**config.mk**
```make
export PLATFORM = asap7
export DESIGN_NAME = bus_snoop_agent
export DESIGN_NICKNAME = d
export VERILOG_FILES = /design/src/rtl/bus_snoop_agent_pkg.sv /design/src/rtl/bus_snoop_agent_merge.sv /design/src/rtl/bus_snoop_agent.sv
export SDC_FILE = /design/constraint.sdc
export NUM_CORES = 1
export LEC_CHECK = 0
export BUFFER_PORTS_ARGS = -buffer_cell BUFx2_ASAP7_75t_R
export CAP_MARGIN = 10
export CORE_MARGIN = 1.5
export CORE_UTILIZATION = 50
export CORNER = BC
export DETAILED_ROUTE_END_ITERATION = 16
export GPL_TIMING_DRIVEN = 1
export HOLD_SLACK_MARGIN = 12.0
export PLACE_DENSITY = 0.76
export SYNTH_ARGS = -nofsm -noshare
export SYNTH_HDL_FRONTEND = slang
export SYNTH_SLANG_ARGS = --single-unit
```
**constraint.sdc**
```tcl
# times in ps, capacitances in fF
create_clock -name clk -period 450 [get_ports clk]
set_input_delay 90 -clock clk [delete_from_list [all_inputs] [get_ports clk]]
set_output_delay 90 -clock clk [all_outputs]
set_load 10 [all_outputs]
```
**src/rtl/bus_snoop_agent_pkg.sv**
```systemverilog
// Shared bus-op, snoop-result and FSM encodings for the snoop agent and MESIF controller.
// Line address widths come from TAG_BITS / INDEX_BITS defines.
`ifndef TAG_BITS
`define TAG_BITS 8
`endif
`ifndef INDEX_BITS
`define INDEX_BITS 4
`endif

package bus_snoop_agent_pkg;
  localparam logic [2:0] OP_READ  = 3'd1;
  localparam logic [2:0] OP_WRITE = 3'd2;
  localparam logic [2:0] OP_INVAL = 3'd3;
  localparam logic [2:0] OP_RFO   = 3'd4;
  localparam logic [2:0] OP_NOP   = 3'd5;

  localparam logic [1:0] SNP_HIT   = 2'd0;
  localparam logic [1:0] SNP_HITM  = 2'd1;
  localparam logic [1:0] SNP_NOHIT = 2'd2;

  localparam logic [2:0] ST_IDLE    = 3'd0;
  localparam logic [2:0] ST_BCAST   = 3'd1;
  localparam logic [2:0] ST_COLLECT = 3'd2;
  localparam logic [2:0] ST_WB_WAIT = 3'd3;
  localparam logic [2:0] ST_RESPOND = 3'd4;

  // Unknown op codes collapse to NOP so downstream decode only sees legal values.
  function automatic logic [2:0] norm_op(input logic [2:0] op);
    return (op >= OP_READ && op <= OP_RFO) ? op : OP_NOP;
  endfunction
endpackage

```
**src/rtl/bus_snoop_agent_merge.sv**
```systemverilog
// snoop_merge: priority merge of masked per-agent snoop results (hitm > hit > nohit).
module snoop_merge
  import bus_snoop_agent_pkg::*;
#(
  parameter int NUM_AGENTS = 3
) (
  input  logic [NUM_AGENTS-1:0]   mask,
  input  logic [2*NUM_AGENTS-1:0] resp,
  output logic [1:0]              result
);
  logic [NUM_AGENTS-1:0] is_hitm, is_hit;

  // Reserved code 3 and unreceived agents fall through to nohit.
  for (genvar i = 0; i < NUM_AGENTS; i++) begin : g_agent
    assign is_hitm[i] = mask[i] && (resp[2*i+:2] == SNP_HITM);
    assign is_hit[i]  = mask[i] && (resp[2*i+:2] == SNP_HIT);
  end

  always_comb begin
    result = SNP_NOHIT;
    if (|is_hitm)     result = SNP_HITM;
    else if (|is_hit) result = SNP_HIT;
  end
endmodule

```
**src/rtl/bus_snoop_agent.sv**
```systemverilog
// Bus snoop agent: broadcasts one local bus op, merges remote snoop results, returns combined result.
// Optional SNOOP_TIMEOUT_EN forces completion after SNOOP_TIMEOUT cycles in COLLECT/WB_WAIT.
`ifndef TAG_BITS
`define TAG_BITS 8
`endif
`ifndef INDEX_BITS
`define INDEX_BITS 4
`endif

module bus_snoop_agent
  import bus_snoop_agent_pkg::*;
#(
  parameter int NUM_AGENTS    = 3,
  parameter int SNOOP_TIMEOUT = 15
) (
  input  logic                    clk,
  input  logic                    rst_n,
  input  logic                    req_valid,
  output logic                    req_ready,
  input  logic [2:0]              req_op,
  input  logic [`TAG_BITS-1:0]    req_tag,
  input  logic [`INDEX_BITS-1:0]  req_index,
  output logic                    snp_valid,
  output logic [2:0]              snp_op,
  output logic [`TAG_BITS-1:0]    snp_tag,
  output logic [`INDEX_BITS-1:0]  snp_index,
  input  logic [NUM_AGENTS-1:0]   snp_resp_valid,
  input  logic [2*NUM_AGENTS-1:0] snp_resp,
  input  logic                    wb_valid,
  output logic                    done_valid,
  output logic [1:0]              done_snoop,
  output logic                    timeout_err
);
  logic [2:0]              state, state_nxt;
  logic [NUM_AGENTS-1:0]   mask, mask_nxt;
  logic [2*NUM_AGENTS-1:0] resp_q, resp_nxt;
  logic [1:0]              result_q, result_nxt, merged;
  logic                    tmo_q, tmo_nxt;
  logic                    capture, expired;

  // WRITE broadcasts but never collects; only first response per agent counts.
  assign capture = (state == ST_BCAST && snp_op != OP_WRITE) || state == ST_COLLECT;

  always_comb begin
    mask_nxt = mask;
    resp_nxt = resp_q;
    if (capture) begin
      for (int i = 0; i < NUM_AGENTS; i++) begin
        if (snp_resp_valid[i] && !mask[i]) begin
          mask_nxt[i]       = 1'b1;
          resp_nxt[2*i+:2]  = snp_resp[2*i+:2];
        end
      end
    end
  end

  snoop_merge #(.NUM_AGENTS(NUM_AGENTS)) u_merge (
    .mask   (mask_nxt),
    .resp   (resp_nxt),
    .result (merged)
  );

`ifdef SNOOP_TIMEOUT_EN
  localparam int CW = $clog2(SNOOP_TIMEOUT + 1);
  logic [CW-1:0] cnt;

  // Counter reads k in the k-th cycle after entering COLLECT; fire one cycle early so RESPOND lands at k=SNOOP_TIMEOUT.
  assign expired = (state == ST_COLLECT || state == ST_WB_WAIT) && cnt == CW'(SNOOP_TIMEOUT - 1);

  always_ff @(posedge clk or negedge rst_n) begin
    if (!rst_n)                                         cnt <= '0;
    else if (state == ST_BCAST)                         cnt <= '0;
    else if (state == ST_COLLECT || state == ST_WB_WAIT) cnt <= cnt + 1'b1;
  end
`else
  assign expired = 1'b0;
`endif

  always_comb begin
    state_nxt  = state;
    result_nxt = result_q;
    tmo_nxt    = tmo_q;
    case (state)
      ST_IDLE: if (req_valid) begin
        tmo_nxt = 1'b0;
        if (norm_op(req_op) == OP_NOP) begin
          state_nxt  = ST_RESPOND;
          result_nxt = SNP_NOHIT;
        end else begin
          state_nxt = ST_BCAST;
        end
      end
      ST_BCAST, ST_COLLECT: begin
        if (state == ST_BCAST && snp_op == OP_WRITE) begin
          state_nxt  = ST_RESPOND;
          result_nxt = SNP_NOHIT;
        end else if (&mask_nxt) begin
          // INVALIDATE takes hitm at face value; only READ/RFO need the dirty data.
          if (merged == SNP_HITM && (snp_op == OP_READ || snp_op == OP_RFO)) begin
            state_nxt = ST_WB_WAIT;
          end else begin
            state_nxt  = ST_RESPOND;
            result_nxt = merged;
          end
        end else if (expired) begin
          state_nxt  = ST_RESPOND;
          result_nxt = merged;
          tmo_nxt    = 1'b1;
        end else begin
          state_nxt = ST_COLLECT;
        end
      end
      ST_WB_WAIT: if (wb_valid || expired) begin
        state_nxt  = ST_RESPOND;
        result_nxt = SNP_HITM;
        tmo_nxt    = !wb_valid;
      end
      default: state_nxt = ST_IDLE;
    endcase
  end

  always_ff @(posedge clk or negedge rst_n) begin
    if (!rst_n) begin
      state     <= ST_IDLE;
      mask      <= '0;
      resp_q    <= '0;
      result_q  <= SNP_NOHIT;
      tmo_q     <= 1'b0;
      snp_op    <= OP_NOP;
      snp_tag   <= '0;
      snp_index <= '0;
    end else begin
      state    <= state_nxt;
      result_q <= result_nxt;
      tmo_q    <= tmo_nxt;
      if (state == ST_RESPOND) begin
        mask   <= '0;
        resp_q <= '0;
      end else begin
        mask   <= mask_nxt;
        resp_q <= resp_nxt;
      end
      if (state == ST_IDLE && req_valid) begin
        snp_op    <= norm_op(req_op);
        snp_tag   <= req_tag;
        snp_index <= req_index;
      end
    end
  end

  assign req_ready   = (state == ST_IDLE);
  assign snp_valid   = (state == ST_BCAST);
  assign done_valid  = (state == ST_RESPOND);
  assign done_snoop  = result_q;
  assign timeout_err = (state == ST_RESPOND) && tmo_q;
endmodule

```
# After elaboration in Yosys (flattened, before gate mapping)
# Cells that the tools add are included.
[totals]
reg_bits = 30
input_bits = 28
elab_cells = 92
[classes]
order_cmp = 2
n_eq_ne = 18
muxes = 30
n_reduce_logical = 34
[op_table]
columns = ["op", "count"]
rows = [
  ["3-bit 2-to-1 mux", 9],
  ["2-bit 2-to-1 mux", 11],
  ["1-bit logical AND", 15],
  ["6-bit 2-to-1 mux", 2],
  ["3-bit by 2-bit equality test with 1-bit output (second input constant)", 3],
  ["3-bit equality test (second input constant)", 3],
  ["3-bit case mux with 3 select lines", 1],
  ["2-bit by 1-bit equality test with 1-bit output (second input constant)", 4],
  ["3-bit by 1-bit equality test with 1-bit output (second input constant)", 2],
  ["2-bit logical NOT", 3],
  ["3-bit != test (second input constant)", 2],
  ["2-bit case mux with 3 select lines", 1],
  ["3-bit AND reduction", 2],
  ["6-bit AND reduction", 1],
  ["3-bit OR reduction", 2],
  ["1-bit 2-to-1 mux", 5],
  ["1-bit logical NOT", 4],
  ["2-bit != test (second input constant)", 2],
  ["3-bit by 1-bit >= comparator with 1-bit output (second input constant)", 1],
  ["3-bit less-or-equal comparator (second input constant)", 1],
  ["3-bit logical NOT", 1],
  ["3-bit by 2-bit != test with 1-bit output (second input constant)", 1],
  ["3-bit nonzero test", 1],
  ["1-bit logical OR", 2],
  ["5 further kinds", 5],
]

# Longest topological paths before layout
# Gate-level depths: netlist of the first run.
[logic_depth]
ltp_word = 15
depth_mapped = 8
depth_no_buf = 6

# By module
# A second synthesis of the first run with hierarchy kept.
[hier_totals]
cells_unflattened = 183
hier_area_um2 = 24.990
[by_module_without_submodules]
columns = ["module", "instances", "cells_per_inst", "area_each_um2", "seq_area_each_um2"]
rows = [
  ["bus_snoop_agent", 1, 176, 24.290, 11.372],
  ["snoop_merge", 1, 7, 0.700, 0.000],
]

# Worst setup path before layout of the first run
# Ideal clock, no wire load.
[synth_path]
path_kind = "register -> output"
from = "reg state[2]"
to = "out done_valid"
arrival_time_ps = 146.7
setup_slack_ps = 213.3
path_stages_with_launch = 5
cell_sequence = "DFFASRHQNx1 -> BUFx2 -> OR2x2 -> BUFx2 -> INVx1"
[synth_via]
elab_chain_cells = 1
[synth_lines]
columns = ["item", "line_no", "source"]
rows = [
  ["start, declared", "bus_snoop_agent.sv:34", "logic [2:0] state, state_nxt;"],
  ["start signal, assigned", "bus_snoop_agent.sv:133", "state <= state_nxt;"],
  ["3-bit equality test", "bus_snoop_agent.sv:153", "assign done_valid = (state == ST_RESPOND);"],
  ["end, declared", "bus_snoop_agent.sv:30", "output logic done_valid,"],
]
# Every way passes these cells.

# Final worst setup path of the first run
[layout_path]
from = "reg state[2]"
to = "out req_ready"
[layout_via]
elab_chain_cells = 1
[layout_lines]
columns = ["item", "line_no", "source"]
rows = [
  ["3-bit logical NOT", "bus_snoop_agent.sv:151", "assign req_ready = (state == ST_IDLE);"],
  ["end, declared", "bus_snoop_agent.sv:19", "output logic req_ready,"],
]
# Every way passes these cells.

==> results of run 1 <==
stage by stage:
step | power (mW) | cells | hold slack (ps) | setup WS, ps | area (um2)
after detailed placement | 0.653 | 308 | 40.5 | 182 | 31.2
final | 0.723 | 316 | 39.8 | 134 | 32.0
after global routing | 0.748 | 316 | 42.3 | 127 | 32.0
after CTS | 0.727 | 316 | 40.6 | 135 | 32.0
after floorplan | 0.601 | 217 | 37.3 | 213 | 27.0
after global placement | 0.651 | 308 | 40.2 | 181 | 31.2
worst max-delay path: stages, from the launching register on:
cell and delay (ps):
DFFASRHQNx1 75, NAND3x1 30, INVx1 37, BUFx2 39
cells in the final DEF, fill, tap and decap left out, types with 2 or more instances in the layout:
master / n
AO21x1: 17
OA211x2: 10
AO32x1: 4
XOR2x2: 2
OR3x1: 5
NOR3x1: 3
NAND2x1: 7
AND2x2: 12
AND3x1: 18
TIEHIx1: 30
AND4x1: 2
AOI211x1: 3
OA33x2: 2
XNOR2x2: 2
NOR2x1: 4
OR2x2: 4
AOI21x1: 5
BUFx2: 53
DFFASRHQNx1: 30
OA21x2: 8
INVx1: 34
path summary, 6_finish.rpt:
check | from | to | slack, ps | depth (start not counted)
setup / recovery | state[2]$_DFFE_PN0P_ | req_ready | 134 | 3
hold / removal | tmo_q$_DFFE_PN0P_ | tmo_q$_DFFE_PN0P_ | 40 | 1
hold reg to reg | tmo_q$_DFFE_PN0P_ | tmo_q$_DFFE_PN0P_ | 40 | 1
min in group asynchronous | rst_n | resp_q[0]$_DFF_PN0_ | 64 | 1
max in group asynchronous | rst_n | snp_op[2]$_DFFE_PN1P_ | 341 | 1
setup reg to reg | state[2]$_DFFE_PN0P_ | snp_index[1]$_DFFE_PN0P_ | 189 | 5
cells by family after synthesis:
family | share of synthesized area [%]
AND/OR/NAND/NOR | 20.8
AO/OA/AOI/OAI | 23.4
buffers and inverters | 8.96
flip-flops | 44.2
XOR/XNOR | 2.50
other | 0.170
final cells by class:
type | count | area [um2] | share of cell area [%]
Timing Repair Buffer | 48 | 3.50 | 10.9
Clock buffer | 6 | 0.598 | 1.87
Tap cell | 52 | 1.52 | 4.74
Tie cell | 30 | 1.31 | 4.11
Sequential cell | 30 | 11.4 | 35.6
Inverter | 34 | 1.49 | 4.65
Multi-Input combinational cell | 114 | 12.0 | 37.5
Clock inverter | 2 | 0.190 | 0.593
registers in the layout, summed over array words and instances, names as in the netlist:
| register | flops |
|---|---|
| snp_op | 3 |
| tmo_q | 1 |
| snp_index | 4 |
| done_snoop | 2 |
| snp_tag | 8 |
| state | 3 |
| mask | 3 |
| resp_q | 6 |
power by group:
group	total (mW)	internal [mW]	switching, mW
Clock	0.0737	0.0333	0.0404
Sequential	0.204	0.165	0.0395
Combinational	0.446	0.175	0.270
Total	0.723	0.373	0.350
layer usage:
| metal | global-route usage [%] | share of wire (%) | vias to the layer above |
|---|---|---|---|
| M2 | 12.8 | 36 | 1039 |
| M6 | 0 | 0 | 0 |
| M3 | 12.2 | 46 | 118 |
| M7 | 0 | 0 | - |
| M4 | 4.09 | 13 | 23 |
| M1 | - | - | 758 |
| M5 | 2.16 | 4.8 | 0 |
==> key figures, run 1 <==
Pwr
  • Leakage power: 15.0 nW
  • Max VDD drop: 4230 uV
  • PD cells: 22600 nW/um2

Timing
  • Tightest Pin Transition: 98.1 ps
  • Slew headroom: 69.3%
  • RSZ-0062 raised after global routing: no
  • Setup TNS: 0 ps
  • Period minus WS final: 316 ps
  • Worst Skew: 3.09 ps
  • Finish-stage setup viols: 0
  • Final hold violation count: 0
  • Max Freq: 3160 MHz
  • Final period utilization: 70.3%
  • Pins over their slew limit: 0

Routing
  • WL M2: 190 um
  • M4 wire length: 69 um
  • DRC viols: 0
  • DR vias/cell: 6.13
  • Drt first pass iters: 3
  • Total length of routed wires: 525 um
  • Post-DRT Antenna Nets: 0
  • Drt first-iter violations: 18
  • Via count: 1938
  • Routed wl M3: 239 um
  • WL/cell: 1.66 um

Floorplan
  • Die Wd: 10.2 um
  • Core Footprint: 50.0 um2
  • Row Count: 26
  • I/O pin count: 49
  • Die Span Y: 10.2 um
  • Initial Util: 51.4%
  • Die ar.: 103 um2

Synth
  • Yosys Warn Count: 1
  • Largest area contributor in the netlist: DFFASRHQNx1
  • Synthesized instance count: 188
  • Synthesized area: 25.7 um2
  • Count of cell types in the netlist: 29
  • FFs w/ async S/R, synth: 100%
  • Yosys top cell area share: 44.2%
  • Post-synth top cells: 34 x INVx1, 30 x DFFASRHQNx1, 18 x AND3x1
  • Count leader, synth: INVx1
  • Leading register cell type out of synthesis: DFFASRHQNx1
  • Yosys reg bits: 30
  • Part of the Yosys area used for sequential elements: 44.2%
  • Top area cells in the synthesized netlist: DFFASRHQNx1 44%, AND3x1 6.1%, AO21x1 5.8%
  • Mean Syn Cell Area: 0.137 um2

Clocking
  • Post-cts sizing count: 0
  • Worst skew pair latency: 38 ps
  • TritonCTS clock tree: built
  • Hold_buf cts: 0
  • Clock transition at path regs: 24 ps
  • CTS Buf Count: 5
  • Clock Tree Buf Depth: 2
  • Clock Sink Count: 30
  • CTS root buffer: BUFx2
  • Post-CTS setup buffers: 0
  • Max H-tree Level: 2

Worst hold path
  • HP Class: flop to flop

Critical path
  • CP Launch Type: flop
  • Largest fanout on the critical path: 14
  • Worst Path Arrival: 226 ps
  • Worst endpoint required time: 360 ps
  • Crit path kind: flop to output port
  • Critical Path End Type: output port

Global routing
  • Grt ovf: 0
  • First-pass GRT wire length: 832 um
  • GRT Total Usage: 6.35%
  • Largest net degree at the start of global routing: 31
  • Number of global-route vias before repair: 1842

Placed design
  • I/O Buffers: 48
  • Dpl hpwl: 412 um
  • Gpl congestion: 0.558

Flow run
  • Max_cap viols: 0

Final layout
  • # diodes: 0
  • Area delta synth->final: 24.3%
  • FILL cells: 292
  • Final net count: 291
  • Share of cells above drive strength 1: 37.1%
  • Post-layout util: 63.9%

Run status
  • Status: finished, final reports clean
Power figures use the tool's default switching activity.
==> inputs of run 2 (changes only) <==
==> constraint.sdc (replaced) <==
# times in ps, capacitances in fF
create_clock -name clk -period 295 [get_ports clk]
set_input_delay 59 -clock clk [delete_from_list [all_inputs] [get_ports clk]]
set_output_delay 59 -clock clk [all_outputs]
set_load 10 [all_outputs]
==> run 2 against run 1 <==
Net effect: combinational power up 54%; largest cell class unchanged; routed wire length down 1.7%; via count up 3.5%; non-clock buffer count up 2.
==> key figures, run 2 (synthesized netlist as in run 1, its figures left out) <==
Run status
  • Status: finished, final reports clean

Global routing
  • Number of global-route vias before repair: 1883 (+2.2%)
  • Grt ovf: 0 (unchanged)
  • GRT Total Usage: 6.42% (+0.075 points)
  • First-pass GRT wire length: 845 um (+1.6%)
  • Largest net degree at the start of global routing: 31 (unchanged)

Routing
  • M4 wire length: 79 um (+14%)
  • Total length of routed wires: 516 um (-1.7%)
  • DR vias/cell: 6.31 (+2.8%)
  • Routed wl M3: 232 um (-2.9%)
  • Drt first pass iters: 5 (+2)
  • DRC viols: 0 (unchanged)
  • Post-DRT Antenna Nets: 0 (unchanged)
  • Drt first-iter violations: 39 (+21)
  • Via count: 2005 (+3.5%)
  • WL/cell: 1.62 um (-2.3%)
  • WL M2: 178 um (-6.3%)

Final layout
  • Flip-flop count of the largest register after layout: 8 (unchanged)
  • Most frequent cells in the layout: 53 x BUFx2, 34 x INVx1, 30 x DFFASRHQNx1, 30 x TIEHIx1, 18 x AND3x1
  • Final net count: 293 (+0.69%)
  • Post-layout util: 64.2% (+0.35 points)
  • FILL cells: 282 (-3.4%)
  • Largest registers: snp_tag (8), resp_q (6), snp_index (4)
  • Share of cells above drive strength 1: 37.6% (+0.47 points)
  • Final cell count without fillers: 318 (+0.63%)
  • Top reg by flops: snp_tag
  • Final instance area: 32.1 um2 (+0.55%)
  • Commonest non-fill, non-tap cell in the layout: BUFx2
  • # diodes: 0 (unchanged)
  • Area delta synth->final: 25.0%

Floorplan
  • Row Count: 26 (unchanged)
  • Die ar.: 103 um2 (unchanged)
  • I/O pin count: 49 (unchanged)
  • Die Wd: 10.2 um (unchanged)
  • Core Footprint: 50.0 um2 (unchanged)
  • Initial Util: 51.4% (unchanged)
  • Die Span Y: 10.2 um (unchanged)

Critical path
  • Critical Path End Type: output port
  • CP cell instances: NAND2x1 > OR2x2 > INVx1 > BUFx2
  • Largest fanout on the critical path: 9 (-5)
  • Crit path kind: flop to output port
  • Worst Path Arrival: 217 ps (-9 ps)
  • CP max-delay cell: DFFASRHQNx1
  • Slowest Stage Delay on Critical Path: 70 ps (-5 ps)
  • CP Launch Type: flop
  • Worst endpoint required time: 236 ps (-124 ps)

Timing
  • Final period utilization: 93.5%
  • Pins over their slew limit: 0 (unchanged)
  • Final hold violation count: 0 (unchanged)
  • Max Freq: 3620 MHz
  • Final worst slack: 19.0 ps (-115 ps)
  • Finish-stage setup viols: 0 (unchanged)
  • Slew headroom: 69.1% (-0.22 points)
  • RSZ-0062 raised after global routing: no
  • Worst Skew: 3.41 ps (+0.319 ps)
  • Tightest Pin Transition: 98.8 ps (+0.695 ps)
  • Period minus WS final: 276 ps
  • Setup TNS: 0 ps (unchanged)

Clocking
  • Worst skew pair latency: 39 ps (about the same)
  • Clock Tree Buf Depth: 2 (unchanged)
  • Post-CTS setup buffers: 0 (unchanged)
  • Clock Sink Count: 30 (unchanged)
  • Max H-tree Level: 2 (unchanged)
  • Post-cts sizing count: 0 (unchanged)
  • TritonCTS clock tree: built
  • Clock transition at path regs: 24 ps (about the same)
  • CTS root buffer: BUFx2
  • CTS Buf Count: 5 (unchanged)
  • Hold_buf cts: 0 (unchanged)

Placed design
  • Dpl hpwl: 407 um (-1.2%)
  • Placed Area: 31.3 um2 (+0.56%)
  • I/O Buffers: 48 (unchanged)
  • Placed Cells incl. Taps: 310 (+0.65%)
  • Gpl congestion: 0.550 (-1.4%)
  • Dpl ws: 55.5 ps (-126 ps)

Worst hold path
  • HP Class: primary input to async pin

Pwr
  • Leakage power: 15.2 nW (+1.2%)
  • PD cells: 34600 nW/um2 (+53%)
  • Max VDD drop: 5930 uV (+40%)

Flow run
  • Max_cap viols: 0 (unchanged)
## run 2: layout make-up
class	instances	area [um2]	share of cell area (%)
Timing Repair Buffer	50	3.67	11.4
Clock buffer	6	0.598	1.86
Inverter	34	1.49	4.63
Tap cell	52	1.52	4.72
Sequential cell	30	11.4	35.4
Multi-Input combinational cell	114	12.0	37.3
Clock inverter	2	0.190	0.590
Tie cell	30	1.31	4.08
## run 2: worst paths after layout
path / from / to / cells after the start / slack, ps
max: state[0]$_DFFE_PN0P_ / done_valid / 4 / 19
min: rst_n / resp_q[5]$_DFF_PN0_ / 1 / 32
max reg2reg: state[0]$_DFFE_PN0P_ / state[1]$_DFFE_PN0P_ / 6 / 50
min reg2reg: tmo_q$_DFFE_PN0P_ / tmo_q$_DFFE_PN0P_ / 1 / 39
max in group asynchronous: rst_n / snp_op[0]$_DFFE_PN1P_ / 1 / 219
min in group clk: snp_resp[5] / resp_q[5]$_DFF_PN0_ / 3 / 33
## run 2: per-stage QoR
step | power, mW | hold slack, ps
2_1_floorplan | 0.917 | 33.2
3_3_place_gp | 1.00 | 38.5
3_5_place_dp | 1.00 | 38.7
4_1_cts | 1.11 | 33.1
5_1_grt | 1.15 | 32.8
6_report | 1.11 | 32.2
## run 2: where the power goes
part           switching (mW)  total, mW  internal (mW)
clock                  0.0621      0.113         0.0508
sequential             0.0614      0.313          0.251
combinational           0.414      0.687          0.273
## run 2: per-layer routing
metal	vias up	share of wire (%)	GRT usage, %
M7	-	0	0
M2	1086	34	13.0
M1	762	-	-
M5	0	4.8	2.45
M4	23	15	4.73
M6	0	0	0
M3	134	45	11.6
## run 2: critical path, delay by kind of cell, from the launching register on
kind / cells / cell delay (ps)
buffers and inverters: 2 / 46
DFF: 1 / 70
and+or+nand+nor: 2 / 59
==> inputs of run 3 (changes only) <==
--- a/config.mk
+++ b/config.mk
@@ -7,6 +7,7 @@
 export LEC_CHECK = 0
 export BUFFER_PORTS_ARGS = -buffer_cell BUFx2_ASAP7_75t_R
 export CAP_MARGIN = 10
+export CORE_ASPECT_RATIO = 1.2
 export CORE_MARGIN = 1.5
 export CORE_UTILIZATION = 50
 export CORNER = BC
==> run 3 against run 2 <==
Net effect: clock power is 5% higher; via count is 3.3% lower; design area stayed put; count of clock-buffer cells in the layout is 2 higher; final cell count is 0.63% higher; clock skew is 0.20 ps lower; utilization is 1.4 points higher; first-iteration DRC count is 31% lower; maximum frequency is 2.4% lower; critical path type unchanged.
==> key figures, run 3 (synthesized netlist as in run 1, its figures left out) <==
Global routing
  • GRT Total Usage: 6.31% (-0.11 points)
  • First-pass GRT wire length: 851 um (+0.71%)
  • Grt ovf: 0 (unchanged)
  • Largest net degree at the start of global routing: 31 (unchanged)
  • Number of global-route vias before repair: 1893 (+0.53%)

Timing
  • Final hold violation count: 0 (unchanged)
  • Final period utilization: 95.8% (+2.3 points)
  • Finish-stage setup viols: 0 (unchanged)
  • Worst Skew: 3.21 ps (-0.198 ps)
  • Period minus WS final: 283 ps (+6.69 ps)
  • Setup TNS: 0 ps (unchanged)
  • Max Freq: 3540 MHz (-2.4%)
  • RSZ-0062 raised after global routing: no
  • Slew headroom: 68.6% (-0.48 points)
  • Pins over their slew limit: 0 (unchanged)
  • Tightest Pin Transition: 100 ps (+1.54 ps)

Final layout
  • Commonest non-fill, non-tap cell in the layout: BUFx2
  • Final net count: 291 (-0.68%)
  • Area delta synth->final: 25.0% (unchanged)
  • Flip-flop count of the largest register after layout: 8 (unchanged)
  • Final instance area: 32.1 um2 (unchanged)
  • Top reg by flops: snp_tag
  • Most frequent cells in the layout: 54 x BUFx2, 34 x INVx1, 30 x DFFASRHQNx1, 30 x TIEHIx1, 18 x AND3x1
  • Largest registers: snp_tag (8), resp_q (6), snp_index (4)
  • Share of cells above drive strength 1: 37.1% (-0.47 points)
  • # diodes: 0 (unchanged)

Pwr
  • PD cells: 34500 nW/um2 (-0.26%)
  • P_int: 0.584 mW (+1.5%)
  • Sequential Power Share: 28.1% (about the same)
  • Sw Ratio: 47.4% (-0.93 points)
  • Max VDD drop: 5460 uV (-7.9%)
  • Combinational Power Share: 61.2% (-0.5 points)
  • Sw power: 0.526 mW (-2.2%)
  • Clock power share: 10.7% (+0.6 points)
  • Leakage power: 15.1 nW (-0.84%)

Clocking
  • CTS Buf Count: 5 (unchanged)
  • Clock Sink Count: 30 (unchanged)
  • Post-CTS setup buffers: 0 (unchanged)
  • Clock transition at path regs: 21 ps (-3 ps)
  • Hold_buf cts: 0 (unchanged)
  • Post-cts sizing count: 0 (unchanged)
  • TritonCTS clock tree: built
  • Worst skew pair latency: 37 ps (about the same)
  • Max H-tree Level: 2 (unchanged)
  • CTS root buffer: BUFx2
  • Clock Tree Buf Depth: 2 (unchanged)

Floorplan
  • Core Footprint: 49.0 um2 (-2.1%)
  • Die Wd: 9.55 um (-6.1%)
  • I/O pin count: 49 (unchanged)
  • Row Count: 28 (+7.7%)
  • Initial Util: 52.5% (+1.1 points)
  • Die Span Y: 10.9 um (+6.7%)
  • Die ar.: 104 um2 (+0.17%)

Routing
  • Post-DRT Antenna Nets: 0 (unchanged)
  • WL/cell: 1.60 um (-1.6%)
  • DR vias/cell: 6.06 (-3.9%)
  • Total length of routed wires: 511 um (-0.97%)
  • Via count: 1939 (-3.3%)
  • Drt first pass iters: 2 (-3)
  • Drt first-iter violations: 27 (-31%)
  • DRC viols: 0 (unchanged)

Flow run
  • Max_cap viols: 0 (unchanged)

Worst hold path
  • HP Class: primary input to flop
  • Worst hold path cell count: 3
  • Hold endpoint: resp_q[5]$_DFF_PN0_
  • Hold Crit Start: snp_resp[5]

Critical path
  • Worst endpoint required time: 236 ps (about the same)
  • Critical Path End Type: output port
  • Crit path kind: flop to output port
  • R2R Path Start: state[2]$_DFFE_PN0P_
  • Largest fanout on the critical path: 14 (+5)
  • Setup slack, reg-to-reg: 34 ps (-16 ps)
  • CP Launch Type: flop
  • Worst reg2reg path endpoint: snp_index[1]$_DFFE_PN0P_
  • Worst Reg-to-Reg Cells: 5 (-1)
  • Worst Path Arrival: 224 ps (+7 ps)

Run status
  • Status: finished, final reports clean

Placed design
  • Placed Area: 31.3 um2 (-0.19%)
  • Dpl hpwl: 394 um (-3.1%)
  • Gpl congestion: 0.538 (-2.2%)
  • I/O Buffers: 48 (unchanged)
-- run 3: cell count changes in the layout (fill, tap and decap cells not counted), sizes merged --
cell and change:
INV -2
-- run 3: metal layers --
| metal | share of wire [%] | wire, um | up-vias | GRT usage [%] |
|---|---|---|---|---|
| M1 | - | - | 758 | - |
| M2 | 34 | 174 | 1051 | 12.1 |
| M3 | 49 | 252 | 100 | 12.5 |
| M4 | 11 | 55 | 30 | 3.44 |
| M5 | 5.5 | 28 | 0 | 2.80 |
| M6 | 0 | 0 | 0 | 0 |
| M7 | 0 | 0 | - | 0 |
-- run 3: layout make-up --
cell class | instances | area [um2]
Timing Repair Buffer | 48 | 3.50
Multi-Input combinational cell | 114 | 12.0
Clock buffer | 8 | 0.846
Fill cell | 290 | 16.9
Tie cell | 30 | 1.31
Tap cell | 56 | 1.63
Sequential cell | 30 | 11.4
Inverter | 34 | 1.49
-- run 3: critical path, cell delays in order, from the launching register on --
cell         delay [ps]
DFFASRHQNx1          75
NAND3x1              30
INVx1                38
BUFx2                39
-- run 3: worst max path at each step --
| stage | startpoint | to | slack [ps] |
|---|---|---|---|
| final | state[2]$_DFFE_PN0P_ | req_ready | 12 |
| after global routing | state[2]$_DFFE_PN0P_ | req_ready | 6 |
| after CTS | state[2]$_DFFE_PN0P_ | req_ready | 13 |
| after detailed placement | state[2]$_DFFE_PN0P_ | snp_index[1]$_DFFE_PN0P_ | 41 |
| after global placement | state[2]$_DFFE_PN0P_ | snp_index[1]$_DFFE_PN0P_ | 45 |
| after floorplan | state[0]$_DFFE_PN0P_ | done_snoop[0]$_DFFE_PN0P_ | 80 |
-- run 3: through the flow --
| step | setup slack, ps | hold WS, ps | std cells | util [%] | total power, mW |
|---|---|---|---|---|---|
| 2_1_floorplan | 80.1 | 33.2 | 217 | - | 0.917 |
| 3_3_place_gp | 45.4 | 39.7 | 312 | 63.9 | 0.993 |
| 3_5_place_dp | 40.7 | 38.9 | 312 | 63.9 | 0.996 |
| 4_1_cts | 13.2 | 34.2 | 320 | 65.6 | 1.11 |
| 5_1_grt | 6.13 | 33.8 | 320 | 65.6 | 1.15 |
| 6_report | 12.3 | 34.9 | 320 | 65.6 | 1.11 |
-- run 3: power by group through the flow --
stage | combinational (mW) | clock (mW) | sequential, mW
floorplan | 0.626 | 0 | 0.291
global placement | 0.678 | 0 | 0.315
detailed placement | 0.680 | 0 | 0.316
CTS | 0.682 | 0.119 | 0.312
global route | 0.708 | 0.123 | 0.316
finish | 0.679 | 0.119 | 0.312
